==> src/rtl/mdu_pkg.sv <==
// Shared definitions for the iterative multiply/divide unit:
// operation codes, controller states and the default step count.
package mdu_pkg;
  localparam int ITER_DEF = 32;

  typedef enum logic [1:0] {
    OP_MULT  = 2'b00,
    OP_MULTU = 2'b01,
    OP_DIV   = 2'b10,
    OP_DIVU  = 2'b11
  } op_e;

  typedef enum logic [1:0] {
    S_IDLE = 2'b00,
    S_BUSY = 2'b01,
    S_DONE = 2'b10
  } state_e;
endpackage

==> src/rtl/mdu_core.sv <==
// Radix-2 datapath: shift-add multiply or restoring divide, one step per cycle.
// acc holds the product high half / remainder, sreg the product low half / quotient.
module mdu_core (
  input  logic        clk,
  input  logic        clrn,
  input  logic        load,
  input  logic        step,
  input  logic        is_div,
  input  logic [31:0] ld_s,
  input  logic [31:0] ld_b,
  output logic [31:0] acc,
  output logic [31:0] sreg
);
  logic [31:0] breg;
  logic [32:0] sum, shf, diff;

  always_comb begin
    sum  = {1'b0, acc} + (sreg[0] ? {1'b0, breg} : 33'd0);
    shf  = {acc, sreg[31]};
    diff = shf - {1'b0, breg};
  end

  always_ff @(posedge clk) begin
    if (!clrn) begin
      acc  <= '0;
      sreg <= '0;
      breg <= '0;
    end else if (load) begin
      acc  <= '0;
      sreg <= ld_s;
      breg <= ld_b;
    end else if (step) begin
      if (is_div) begin
        // The partial remainder stays below the divisor, so a set bit 32 of diff means borrow.
        if (!diff[32]) begin
          acc  <= diff[31:0];
          sreg <= {sreg[30:0], 1'b1};
        end else begin
          acc  <= shf[31:0];
          sreg <= {sreg[30:0], 1'b0};
        end
      end else begin
        acc  <= sum[32:1];
        sreg <= {sum[0], sreg[31:1]};
      end
    end
  end
endmodule

==> src/rtl/pipe_mdu_ctrl.sv <==
// Pipeline-side MDU controller: accepts MULT/DIV from EXE, stalls the pipe while
// the core iterates, then writes sign-corrected results into HI/LO.
module pipe_mdu_ctrl
  import mdu_pkg::*;
#(
  parameter int ITER = ITER_DEF
) (
  input  logic        clk,
  input  logic        clrn,
  input  logic        estart,
  input  logic [1:0]  eop,
  input  logic [31:0] ea,
  input  logic [31:0] eb,
  input  logic        ewhi,
  input  logic        ewlo,
  input  logic        eflush,
  output logic        stall,
  output logic        done,
  output logic [31:0] hi,
  output logic [31:0] lo
);
  localparam int CW = $clog2(ITER + 1);

  state_e          state, state_n;
  op_e             op;
  logic            pneg, rneg;
  logic [CW-1:0]   cnt;
  logic            accept, sgn, a_neg, b_neg, e_div;
  logic [31:0]     a_mag, b_mag, acc, sreg;
  logic [63:0]     prod;

  always_comb begin
    accept = (state == S_IDLE) && estart && !eflush;
    e_div  = eop[1];
    sgn    = !eop[0];
    a_neg  = sgn && ea[31];
    b_neg  = sgn && eb[31];
    a_mag  = a_neg ? -ea : ea;
    b_mag  = b_neg ? -eb : eb;
  end

  always_comb begin
    state_n = state;
    case (state)
      S_IDLE: if (accept) state_n = S_BUSY;
      S_BUSY: if (eflush) state_n = S_IDLE;
              else if (cnt == CW'(ITER - 1)) state_n = S_DONE;
      S_DONE: state_n = S_IDLE;
      default: state_n = S_IDLE;
    endcase
  end

  assign stall = clrn && (accept || (state == S_BUSY));
  assign done  = clrn && (state == S_DONE) && !eflush;

  always_ff @(posedge clk) begin
    if (!clrn) begin
      state <= S_IDLE;
      cnt   <= '0;
      op    <= OP_MULT;
      pneg  <= 1'b0;
      rneg  <= 1'b0;
    end else begin
      state <= state_n;
      if (accept) begin
        cnt  <= '0;
        op   <= op_e'(eop);
        // A zero divisor reports an all-ones quotient, so it must never be negated.
        pneg <= e_div ? ((a_neg ^ b_neg) && (eb != 32'd0)) : (a_neg ^ b_neg);
        rneg <= a_neg;
      end else if (state == S_BUSY) begin
        cnt <= cnt + 1'b1;
      end
    end
  end

  mdu_core u_core (
    .clk    (clk),
    .clrn   (clrn),
    .load   (accept),
    .step   (state == S_BUSY),
    .is_div (op[1]),
    .ld_s   (e_div ? a_mag : b_mag),
    .ld_b   (e_div ? b_mag : a_mag),
    .acc    (acc),
    .sreg   (sreg)
  );

  assign prod = pneg ? -{acc, sreg} : {acc, sreg};

  always_ff @(posedge clk) begin
    if (!clrn) begin
      hi <= '0;
      lo <= '0;
    end else if (done) begin
      if (op[1]) begin
        lo <= pneg ? -sreg : sreg;
        hi <= rneg ? -acc : acc;
      end else begin
        hi <= prod[63:32];
        lo <= prod[31:0];
      end
    end else if ((state == S_IDLE) && !estart && !eflush) begin
      if (ewhi) hi <= ea;
      if (ewlo) lo <= ea;
    end
  end
endmodule

==> config.mk <==
export PLATFORM = ihp-sg13g2
export DESIGN_NAME = pipe_mdu_ctrl
export DESIGN_NICKNAME = d
export VERILOG_FILES = /design/src/rtl/mdu_pkg.sv /design/src/rtl/mdu_core.sv /design/src/rtl/pipe_mdu_ctrl.sv
export SDC_FILE = /design/constraint.sdc
export NUM_CORES = 1
export LEC_CHECK = 0
export BUFFER_PORTS_ARGS = -buffer_cell sg13g2_buf_2
export CAP_MARGIN = 20
export CORE_MARGIN = 20
export CORE_UTILIZATION = 57
export DETAILED_ROUTE_END_ITERATION = 6
export PLACE_DENSITY = 0.83
export SLEW_MARGIN = 10
export SYNTH_ARGS = -nofsm -noshare
export SYNTH_HDL_FRONTEND = slang
export SYNTH_HIERARCHICAL = 1
export SYNTH_SLANG_ARGS = --single-unit
==> constraint.sdc <==
create_clock -name clk -period 2.8 [get_ports clk]
set_input_delay 0.14 -clock clk [delete_from_list [all_inputs] [get_ports clk]]
set_output_delay 0.14 -clock clk [all_outputs]
set_load 0.05 [all_outputs]
==> reports/metrics.csv, run 1 <==
stage,metric,value,unit
run_status,status,finished with violations,
run_status,failing checks,"fanout limit, setup timing",
worst_setup_path,Crit Reg-Reg Startpoint,u_core/breg[0],
worst_setup_path,Crit. End Element,register,
grt,Total GRT Usage,15.8,%
place,dpl ws,-0.250,ns
final_layout,n_diodes,0,
sta,Final Slew Violations,0,
synth,top cell type's share of synthesized area,27.1,%
clocking,CTS tree,built,
hold_path,worst hold start,ea[31],
floorplanning,Tap Count,0,
final_layout,fin nets,3178,
grt,first-pass GRT wire length,136,mm
synth,post-synthesis cell count,2477,
clocking,Root Buffer,buf_8,
detailed_routing,via count,21700,
sta,hold_ws,0.0505,ns
place,routability cong.,0.552,
synth,synthesized flop and latch total,171,
floorplanning,die width,273,um
sta,min cycle time layout,3.40,ns
hold_path,worst hold endpoint,pneg,
hold_path,Hold Crit Class,in2reg,
worst_setup_path,worst r2r path cells,37,
worst_setup_path,worst-path fanout max,2,
final_layout,Layout Cell Area excl Fill,0.0376,sq mm
sta,worst-margin pin slew,0.479,ns
synth,sequential-to-total area share from yosys stat,27.1,%
synth,post-synth top area cell,dfrbpq_1,
detailed_routing,Starting DRT DRC Count,2492,
worst_setup_path,"Largest delay share family, worst path",buffers and inverters,
place,DP Area,0.0343,sq mm
detailed_routing,Routed WL per cell,30.7,um
worst_setup_path,crit path launch,u_core/breg[0],
sta,Final Hold Viols,0,
floorplanning,full die area,0.0745,sq mm
place,placed cell count,2906,
sta,Worst Skew,0.0169,ns
clocking,clk slew on worst S/H paths,0.03,ns
sta,RSZ-0062 raised after global routing,true,
synth,Synth cell types,37,
detailed_routing,drt drc,0,
floorplanning,row cnt,60,
worst_setup_path,Crit Path Class,reg2reg,
pwr,Worst VDD drop,8.00,mV
synth,Yosys warnings,4,
synth,Synth Flop Type,dfrbpq_1,
sta,Setup Viol. Count Final,33,
grt,initial antenna violation count,0,
clocking,Worst-Skew Late Latency,0.38,ns
pwr,Pwr Density,215,mW/mm^2
worst_setup_path,WP data arrival,3.63,ns
floorplanning,io pins,138,
detailed_routing,Pre-Repair DR Iteration Count,5,
sta,fmax,294,MHz
synth,Syn Area/Cell,12.5,sq um
grt,pin count of the biggest net entering global routing,17,
worst_setup_path,most frequent CP cell,buf_1,
sta,setup slack after layout,-0.597,ns
synth,"top cells by area, synth","dfrbpq_1, o21ai_1, nand2_1",
worst_setup_path,R2R Setup Slk,-0.60,ns
place,port bufs,137,
grt,grt ovf,0,
hold_path,Hold Path Cell Cnt,4,
sta,"Period Utilization, post-route",121,%
pwr,Leak Pwr,1.19,uW
detailed_routing,Via density,6.95,
final_layout,fin cells,3115,
sta,max_slew headroom,80.9,%
synth,synthesized cell area,0.0309,sq mm
floorplanning,core area,0.0527,sq mm
final_layout,Synth-to-Final Area Change,21.6,%
final_layout,fraction of layout instances using a drive strength above 1,10.3,%
flow_run,Max Cap Viol,0,
worst_setup_path,reg2reg end,u_core/acc[2],
floorplanning,Initial Util,58.7,%
detailed_routing,routed wire length,95.7,mm
worst_setup_path,CP required,3.03,ns
detailed_routing,ANT nets after route,0,
clocking,TritonCTS buffer count,49,
clocking,H-tree depth,5,
clocking,Max clock buf depth,3,
worst_setup_path,"slowest stage delay, CP",0.18,ns
clocking,Clock Sinks,171,
final_layout,final core utilization,71.3,%
sta,pins over their fanout limit,1,
worst_setup_path,critical path launch point type,register,
worst_setup_path,CP bufs+invs,29,
worst_setup_path,CP max-delay cell,dfrbpq_1,
floorplanning,Die H,273,um
grt,vias in the first global route,19000,
place,Final HPWL DP,68.8,mm
==> how the worst max path moves through the flow <==
stage / to / slack [ns] / cells after the start
4_1_cts: u_core/acc[30] / -0.13 / 20
3_3_place_gp: u_core/acc[30] / -0.16 / 20
2_1_floorplan: u_core/acc[29] / 0.01 / 20
6_report: u_core/acc[2] / -0.60 / 37
5_1_grt: u_core/acc[30] / -0.68 / 21
3_5_place_dp: u_core/acc[0] / -0.25 / 22
==> layer usage <==
layer	track usage, %	share of wire (%)	up-vias	wire [um]
Metal5	0.485	1.2	-	1110
Metal4	2.47	15	120	14700
Metal3	23.4	41	2222	39000
Metal2	38.5	43	9646	40800
Metal1	-	-	9675	-
==> cell usage after synthesis (all sizes together) (4+ instances only) <==
library cell	count
nand2	339
o21ai	298
buf	239
nor2	211
dfrbpq	171
a21oi	168
xnor2	137
mux2	128
and2	113
nand3	104
xor2	77
nor3	76
inv	69
nand2b	49
a22oi	39
nor2b	39
nand4	36
nor4	35
a221oi	30
or2	28
or3	20
or4	20
a21o	19
nand3b	15
and3	11
and4	4
==> tightest hold or removal path, delay by kind of cell <==
| kind | cells | cell delay (ns) |
|---|---|---|
| AO/OA/AOI/OAI | 2 | 0.12 |
| AND/OR/NAND/NOR | 1 | 0.05 |
| buffers and inverters | 1 | 0.09 |
==> metrics by stage <==
step	power [uW]	setup TNS, ns
floorplan	4600	0
global placement	5040	-0.867
detailed placement	5090	-4.96
CTS	7810	-1.20
global route	8280	-18.96
finish	8070	-14.72
==> final cells by class <==
type	count	area [sq um]
Multi-Input combinational cell	1996	20600
Fill cell	2425	15100
Sequential cell	171	8390
Timing Repair Buffer	648	5410
Clock buffer	49	1500
Tie cell	171	1240
Inverter	69	379
Clock inverter	11	59.9
==> cells by family after synthesis <==
group	count (synthesis)	synth area share, %
AO/OA/AOI/OAI	554	17.3
XOR/XNOR	214	10.0
buffers and inverters	308	7.15
flip-flops	171	27.1
multiplexers	128	7.51
other	2	0.0469
AND/OR/NAND/NOR	1100	30.9
==> state kept, by name (all words and copies together) (netlist names) <==
name,flops
cnt,6
hi,32
lo,32
op,1
pneg,1
rneg,1
state,2
u_core/acc,32
u_core/breg,32
u_core/sreg,32
==> power by group <==
| part | internal (uW) | switching, uW | total (uW) |
|---|---|---|---|
| Combinational | 806 | 1070 | 1880 |
| Clock | 1710 | 939 | 2650 |
| Sequential | 3440 | 98.4 | 3540 |
| Total | 5960 | 2110 | 8070 |
==> placed cells by master (no fill, tap or decap), drive strengths merged <==
cell         synthesis  layout
buf                239     696
nand2              339     339
o21ai              298     298
nor2               211     211
tiehi                2     171
dfrbpq             171     171
a21oi              168     168
xnor2              137     137
mux2               128     128
and2               113     113
nand3              104     104
inv                 69      80
xor2                77      77
nor3                76      76
nand2b              49      49
a22oi               39      39
nor2b               39      39
nand4               36      36
nor4                35      35
a221oi              30      30
or2                 28      28
or3                 20      20
or4                 20      20
a21o                19      19
nand3b              15      15
and3                11      11
and4                 4       4
dlygate4sd3          0       1
==> what timing repair did <==
item,CTS,global route
resized for setup,47,61
hold endpoints to repair,2,0
endpoints found under the setup margin,30,33
hold buffers,1,0
pin swaps,55,62
setup buffers,120,63
No activity file was read; power rests on OpenSTA's default activity.
==> run 2, diff against run 1 <==
--- a/config.mk
+++ b/config.mk
@@ -9,8 +9,10 @@
 export CAP_MARGIN = 20
 export CORE_MARGIN = 20
 export CORE_UTILIZATION = 57
+export CTS_BUF_LIST = sg13g2_buf_8
 export DETAILED_ROUTE_END_ITERATION = 6
 export PLACE_DENSITY = 0.83
+export RECOVER_POWER = 100
 export SLEW_MARGIN = 10
 export SYNTH_ARGS = -nofsm -noshare
 export SYNTH_HDL_FRONTEND = slang
==> constraint.sdc (replaced) <==
create_clock -name clk -period 2.8 [get_ports clk]
set_input_delay 0.7 -clock clk [delete_from_list [all_inputs] [get_ports clk]]
set_output_delay 0.7 -clock clk [all_outputs]
set_load 0.05 [all_outputs]
==> reports/metrics.csv, run 2 (synthesized netlist as in run 1, its figures left out) <==
stage,metric,value,unit,change
worst_setup_path,Crit. End Element,register,,
floorplanning,Die H,273,um,unchanged
clocking,H-tree depth,5,,unchanged
hold_path,Hold Crit Class,reg2reg,,
grt,vias in the first global route,18800,,-1.3%
place,port bufs,137,,unchanged
grt,pin count of the biggest net entering global routing,17,,unchanged
detailed_routing,Metal4 wire length,12.0,mm,-19%
flow_run,Max Cap Viol,0,,unchanged
final_layout,most frequent cells in the layout,"buf_1, nand2_1, o21ai_1",,
final_layout,fin nets,3110,,-2.1%
clocking,Worst-Skew Late Latency,0.32,ns,-0.06 ns
detailed_routing,wire length on Metal3,38.5,mm,-1.2%
final_layout,final core utilization,69.0,%,-2.4 points
clocking,TritonCTS buffer count,49,,unchanged
detailed_routing,Routed WL per cell,29.8,um,-3.1%
worst_setup_path,CP required,2.97,ns,-0.06 ns
detailed_routing,DRT Metal2 WL,39.3,mm,-3.7%
worst_setup_path,most frequent CP cell,o21ai_1,,
worst_setup_path,CP bufs+invs,2,,-93%
clocking,Max clock buf depth,3,,unchanged
run_status,status,finished with violations,,
sta,Setup Viol. Count Final,33,,unchanged
sta,RSZ-0062 raised after global routing,true,,
pwr,Pwr Density,205,mW/mm^2,-4.4%
place,DP Area,0.0343,sq mm,+0.13%
worst_setup_path,worst r2r path cells,20,,-46%
sta,hold_ws,0.321,ns,+0.271 ns
detailed_routing,drt drc,0,,unchanged
grt,first-pass GRT wire length,134,mm,-1.8%
final_layout,Layout Cell Area excl Fill,0.0363,sq mm,-3.3%
grt,Total GRT Usage,15.5,%,-0.30 points
floorplanning,core area,0.0527,sq mm,unchanged
sta,Final Hold Viols,0,,unchanged
sta,fmax,313,MHz,+6.2%
worst_setup_path,"Largest delay share family, worst path",compound AO/OA/AOI/OAI gates,,
worst_setup_path,Crit. path cell count,20,,-46%
floorplanning,Tap Count,0,,unchanged
detailed_routing,Pre-Repair DR Iteration Count,6,,+1
sta,worst-margin pin slew,0.619,ns,+0.139 ns
final_layout,"commonest non-fill, non-tap cell in the layout",buf_1,,
pwr,Leak Pwr,1.22,uW,+2.5%
floorplanning,row cnt,60,,unchanged
worst_setup_path,critical path launch point type,register,,
floorplanning,Initial Util,58.7,%,unchanged
clocking,CTS tree,built,,
sta,pins over their fanout limit,1,,unchanged
worst_setup_path,worst-path cell chain,or2_1 -> a221oi_1 -> o21ai_1 -> buf_1 -> a22oi_1 -> o21ai_1 -> a221oi_1 -> buf_2 -> o21ai_1 -> o21ai_1 -> a22oi_1 -> or3_1 -> or3_1 -> a221oi_1 -> nor3_2 -> o21ai_1 -> a21oi_1 -> xor2_1 -> mux2_1 -> a221oi_1,,
sta,Final Slew Violations,0,,unchanged
final_layout,n_diodes,0,,unchanged
final_layout,Synth-to-Final Area Change,17.5,%,
sta,Worst Skew,0.0234,ns,+0.00651 ns
run_status,failing checks,"fanout limit, setup timing",,
floorplanning,io pins,138,,unchanged
floorplanning,full die area,0.0745,sq mm,unchanged
worst_setup_path,CP max-delay cell,a221oi_1,,
place,routability cong.,0.561,,+1.8%
sta,final setup TNS,-9.70,ns,+5.02 ns
floorplanning,die width,273,um,unchanged
grt,initial antenna violation count,0,,unchanged
detailed_routing,Via density,6.80,,-2.2%
clocking,Clock Sinks,171,,unchanged
sta,max_slew headroom,75.3,%,-5.6 points
worst_setup_path,"slowest stage delay, CP",0.28,ns,+0.10 ns
detailed_routing,via count,20700,,-4.3%
detailed_routing,ANT nets after route,0,,unchanged
worst_setup_path,Crit Path Class,reg2reg,,
clocking,Root Buffer,buf_8,,
sta,min cycle time layout,3.20,ns,-0.200 ns
grt,grt ovf,0,,unchanged
clocking,clk slew on worst S/H paths,0.04,ns,about the same
final_layout,fraction of layout instances using a drive strength above 1,7.09,%,-3.2 points
worst_setup_path,WP data arrival,3.37,ns,-0.26 ns
detailed_routing,routed wire length,90.7,mm,-5.2%
sta,setup slack after layout,-0.397,ns,+0.200 ns
worst_setup_path,worst-path fanout max,4,,+2
hold_path,Hold Path Cell Cnt,2,,-2
pwr,Worst VDD drop,7.82,mV,-2.3%
detailed_routing,Starting DRT DRC Count,2169,,-13%
place,Final HPWL DP,70.2,mm,+2.0%
sta,"Period Utilization, post-route",114,%,-7.1 points
[run 2: changes by cell type in the layout (fill, tap and decap cells not counted), moves of 6 or more]
| cell | previous run | this run |
|---|---|---|
| a21oi_1 | 147 | 156 |
| dfrbpq_2 | 6 | 0 |
| a21oi_2 | 21 | 12 |
| buf_2 | 161 | 93 |
| buf_8 | 45 | 57 |
| buf_1 | 466 | 474 |
| buf_16 | 21 | 4 |
| dfrbpq_1 | 165 | 171 |
[run 2: power by group]
group | total [uW] | internal, uW | switching, uW
clock | 2150 | 1300 | 857
sequential | 3540 | 3440 | 95.0
combinational | 1760 | 737 | 1020
[run 2: stage by stage]
stage | worst slack [ns] | cells | total power [uW]
floorplan | 0.0133 | 2646 | 4600
global placement | -0.163 | 2912 | 5030
detailed placement | -0.278 | 2913 | 5080
CTS | -0.207 | 3034 | 7260
global route | -0.637 | 3047 | 7670
finish | -0.397 | 3047 | 7450
[run 2: worst paths after layout]
check                 from              to  slack, ns
max          u_core/acc[1]  u_core/acc[30]      -0.40
min                 cnt[4]          cnt[4]       0.32
max reg2reg  u_core/acc[1]  u_core/acc[30]      -0.40
min reg2reg         cnt[4]          cnt[4]       0.32
[run 2: worst min-delay path: stages, from the launching register on]
cell	delay, ns
dfrbpq_1	0.18
xnor2_1	0.08
nor2_1	0.03
[run 2: cell type report]
type,count,area [sq um]
clock buffer,49,1160
clock inverter,11,59.9
fill,2633,16300
inverter,69,377
multi-input combinational,1996,20500
sequential,171,8380
tie,171,1240
timing repair buffer,580,4670
[run 2: layer usage]
layer	up-vias	part of all wire, %	track usage [%]
Metal2	9380	43	37.5
Metal5	-	0.96	0.126
Metal3	1720	42	23.8
Metal1	9535	-	-
Metal4	89	13	2.08
[run 2: repair_timing]
action	CTS	global route
gates resized for setup	31	49
hold buffers	0	0
pin swaps	50	55
setup buffers	65	22
endpoints found under the setup margin	32	33
==> run 3, diff against run 2 <==
--- a/config.mk
+++ b/config.mk
@@ -7,11 +7,12 @@
 export LEC_CHECK = 0
 export BUFFER_PORTS_ARGS = -buffer_cell sg13g2_buf_2
 export CAP_MARGIN = 20
+export CORE_ASPECT_RATIO = 0.75
 export CORE_MARGIN = 20
-export CORE_UTILIZATION = 57
+export CORE_UTILIZATION = 50
 export CTS_BUF_LIST = sg13g2_buf_8
 export DETAILED_ROUTE_END_ITERATION = 6
-export PLACE_DENSITY = 0.83
+export PLACE_DENSITY = 0.74
 export RECOVER_POWER = 100
 export SLEW_MARGIN = 10
 export SYNTH_ARGS = -nofsm -noshare
==> reports/metrics.csv, run 3 (synthesized netlist as in run 1, its figures left out) <==
stage,metric,value,unit,change
sta,Worst Skew,0.0143,ns,-0.00909 ns
floorplanning,Tap Count,0,,unchanged
sta,hold_ws,0.322,ns,+0.00101 ns
pwr,Leak Pwr,1.70,uW,+39%
worst_setup_path,critical path launch point type,register,,
final_layout,Synth-to-Final Area Change,16.9,%,
sta,Setup Viol. Count Final,35,,+6.1%
sta,setup slack after layout,-0.334,ns,+0.0626 ns
floorplanning,core area,0.0607,sq mm,+15%
sta,pins over their fanout limit,1,,unchanged
detailed_routing,routed wire length,91.7,mm,+1.0%
final_layout,n_diodes,0,,unchanged
final_layout,most frequent cells in the layout,"buf_1, nand2_1, o21ai_1",,
flow_run,Max Cap Viol,0,,unchanged
floorplanning,Initial Util,51.0,%,-7.7 points
worst_setup_path,Crit Path Class,reg2reg,,
pwr,Comb pwr share,24.1,%,+0.5 points
sta,"Period Utilization, post-route",112,%,-2.2 points
sta,max_slew headroom,69.9,%,-5.5 points
clocking,Clock Sinks,171,,unchanged
sta,worst-margin pin slew,0.755,ns,+0.137 ns
hold_path,worst hold start,cnt[4],,
floorplanning,Die H,255,um,-6.4%
clocking,H-tree depth,5,,unchanged
place,port bufs,137,,unchanged
pwr,P_sw,1950,uW,-1.4%
sta,fmax,319,MHz,+2.0%
floorplanning,row cnt,56,,-6.7%
grt,grt ovf,0,,unchanged
clocking,Root Buffer,buf_8,,
pwr,total power,7430,uW,-0.28%
clocking,clk slew on worst S/H paths,0.03,ns,about the same
detailed_routing,ANT nets after route,0,,unchanged
worst_setup_path,CP required,2.97,ns,about the same
grt,pin count of the biggest net entering global routing,17,,unchanged
worst_setup_path,WP data arrival,3.30,ns,-0.07 ns
place,dpl ws,-0.247,ns,+0.0309 ns
worst_setup_path,worst r2r path cells,21,,+5.0%
run_status,failing checks,"fanout limit, setup timing",,
detailed_routing,via count,19800,,-4.4%
worst_setup_path,R2R Setup Slk,-0.33,ns,+0.06 ns
hold_path,Hold Path Cell Cnt,2,,unchanged
run_status,status,finished with violations,,
clocking,TritonCTS buffer count,49,,unchanged
detailed_routing,Metal4 wire length,7.71,mm,-36%
pwr,sequential share of power,47.5,%,about the same
final_layout,"commonest non-fill, non-tap cell in the layout",buf_1,,
grt,Total GRT Usage,14.0,%,-1.4 points
worst_setup_path,Crit Reg-Reg Startpoint,u_core/breg[1],,
detailed_routing,Routed WL per cell,30.4,um,+2.0%
detailed_routing,Via density,6.56,,-3.5%
worst_setup_path,"slowest stage delay, CP",0.22,ns,-0.06 ns
clocking,Max clock buf depth,3,,unchanged
detailed_routing,wire length on Metal3,44.3,mm,+15%
sta,final setup TNS,-3.91,ns,+5.80 ns
final_layout,fraction of layout instances using a drive strength above 1,7.19,%,+0.10 points
floorplanning,io pins,138,,unchanged
worst_setup_path,most frequent CP cell,a221oi_1,,
pwr,Pwr Density,206,mW/mm^2,+0.23%
clocking,CTS tree,built,,
place,Final HPWL DP,75.0,mm,+6.9%
detailed_routing,DRT Metal2 WL,38.6,mm,-1.8%
final_layout,fin nets,3081,,-0.93%
floorplanning,die width,327,um,+20%
grt,vias in the first global route,19000,,+1.4%
worst_setup_path,CP max-delay cell,a221oi_1,,
sta,Final Slew Violations,0,,unchanged
floorplanning,full die area,0.0836,sq mm,+12%
final_layout,# fillers,3400,,+29%
pwr,Int Pwr,5480,uW,+0.10%
sta,Final Hold Viols,0,,unchanged
pwr,Worst VDD drop,9.10,mV,+16%
hold_path,worst hold endpoint,cnt[4],,
sta,min cycle time layout,3.13,ns,-0.0626 ns
worst_setup_path,Crit. End Element,register,,
detailed_routing,Pre-Repair DR Iteration Count,5,,-1
hold_path,Hold Crit Class,reg2reg,,
clocking,Worst-Skew Late Latency,0.33,ns,about the same
place,routability cong.,0.572,,+2.0%
worst_setup_path,worst-path fanout max,5,,+1
sta,RSZ-0062 raised after global routing,true,,
grt,first-pass GRT wire length,136,mm,+1.6%
worst_setup_path,worst-path cell chain,or2_1 -> a221oi_1 -> buf_2 -> buf_1 -> nand3b_1 -> o21ai_1 -> nand4_1 -> nand4_1 -> a221oi_1 -> a21o_2 -> a21o_2 -> a221oi_1 -> o21ai_1 -> nand4_1 -> a221oi_1 -> buf_2 -> a221oi_1 -> o21ai_1 -> a21oi_2 -> xnor2_1 -> a221oi_1,,
pwr,switching share of power,26.2,%,-0.29 points
detailed_routing,drt drc,0,,unchanged
pwr,Clock Power Share,28.4,%,-0.5 points
worst_setup_path,reg2reg end,u_core/acc[29],,
detailed_routing,Starting DRT DRC Count,1802,,-17%
grt,initial antenna violation count,0,,unchanged
==> run 3: cell count changes in the layout (fill, tap and decap cells not counted), sizes merged <==
cell / previous run / this run
buf: 629 / 600
==> run 3: worst max-delay path by stage <==
| stage | start | to | slack [ns] | cells past startpoint |
|---|---|---|---|---|
| floorplan | u_core/acc[4] | u_core/acc[29] | 0.01 | 20 |
| global placement | u_core/breg[0] | u_core/acc[5] | -0.11 | 22 |
| detailed placement | u_core/breg[0] | u_core/acc[8] | -0.25 | 22 |
| CTS | u_core/breg[1] | u_core/acc[29] | -0.16 | 20 |
| global route | u_core/breg[1] | u_core/acc[30] | -0.53 | 21 |
| finish | u_core/breg[1] | u_core/acc[29] | -0.33 | 21 |
==> run 3: what timing repair did <==
item / in CTS / in global routing
hold buffers: 0 / 0
setup buffers: 14 / 25
setup endpoints to repair: 31 / 33
hold endpoints to repair: 0 / 0
pin swaps: 45 / 51
cloned: 0 / 0
resized for setup: 21 / 61
==> run 3: area by class of cell <==
cell class	instances	area, sq um	share of cell area (%)
tie cells	171	1240	3.43
flip-flops and latches	171	8380	23.2
clock buffers	49	1160	3.20
clock inverters	11	59.9	0.166
multi-input cells	1996	20500	56.6
inverters	69	376	1.04
repair buffers	551	4470	12.4
==> run 3: routing by layer <==
layer	part of all wire (%)	vias up	global-route usage (%)
Metal1	-	9462	-
Metal2	42	9010	30.6
Metal3	48	1252	24.9
Metal4	8.4	84	0.969
Metal5	1.2	-	0.302
==> run 3: power groups by stage <==
stage | logic [uW] | registers [uW] | clock network, uW
after detailed placement | 1570 | 3560 | 0
after floorplan | 1040 | 3560 | 0
after global routing | 1920 | 3540 | 2210
after global placement | 1530 | 3550 | 0
final | 1790 | 3530 | 2110
after CTS | 1630 | 3530 | 2100
==> run 3: worst max-delay path, delay by kind of cell, from the launching register on <==
| family | cells | cell delay, ns |
|---|---|---|
| DFF | 1 | 0.19 |
| buffers and inverters | 3 | 0.33 |
| and+or+nand+nor | 5 | 0.63 |
| AOI/OAI and AO/OA | 12 | 1.69 |
| xor gates and xnor gates | 1 | 0.11 |
==> run 3: metrics by stage <==
step / utilization, % / std cells / cell area [sq um]
after floorplan: - / 2646 / 32200
after global placement: 56.7 / 2921 / 34400
after detailed placement: 56.7 / 2921 / 34400
after CTS: 59.1 / 2995 / 35900
after global routing: 59.6 / 3018 / 36200
final: 59.6 / 3018 / 36200
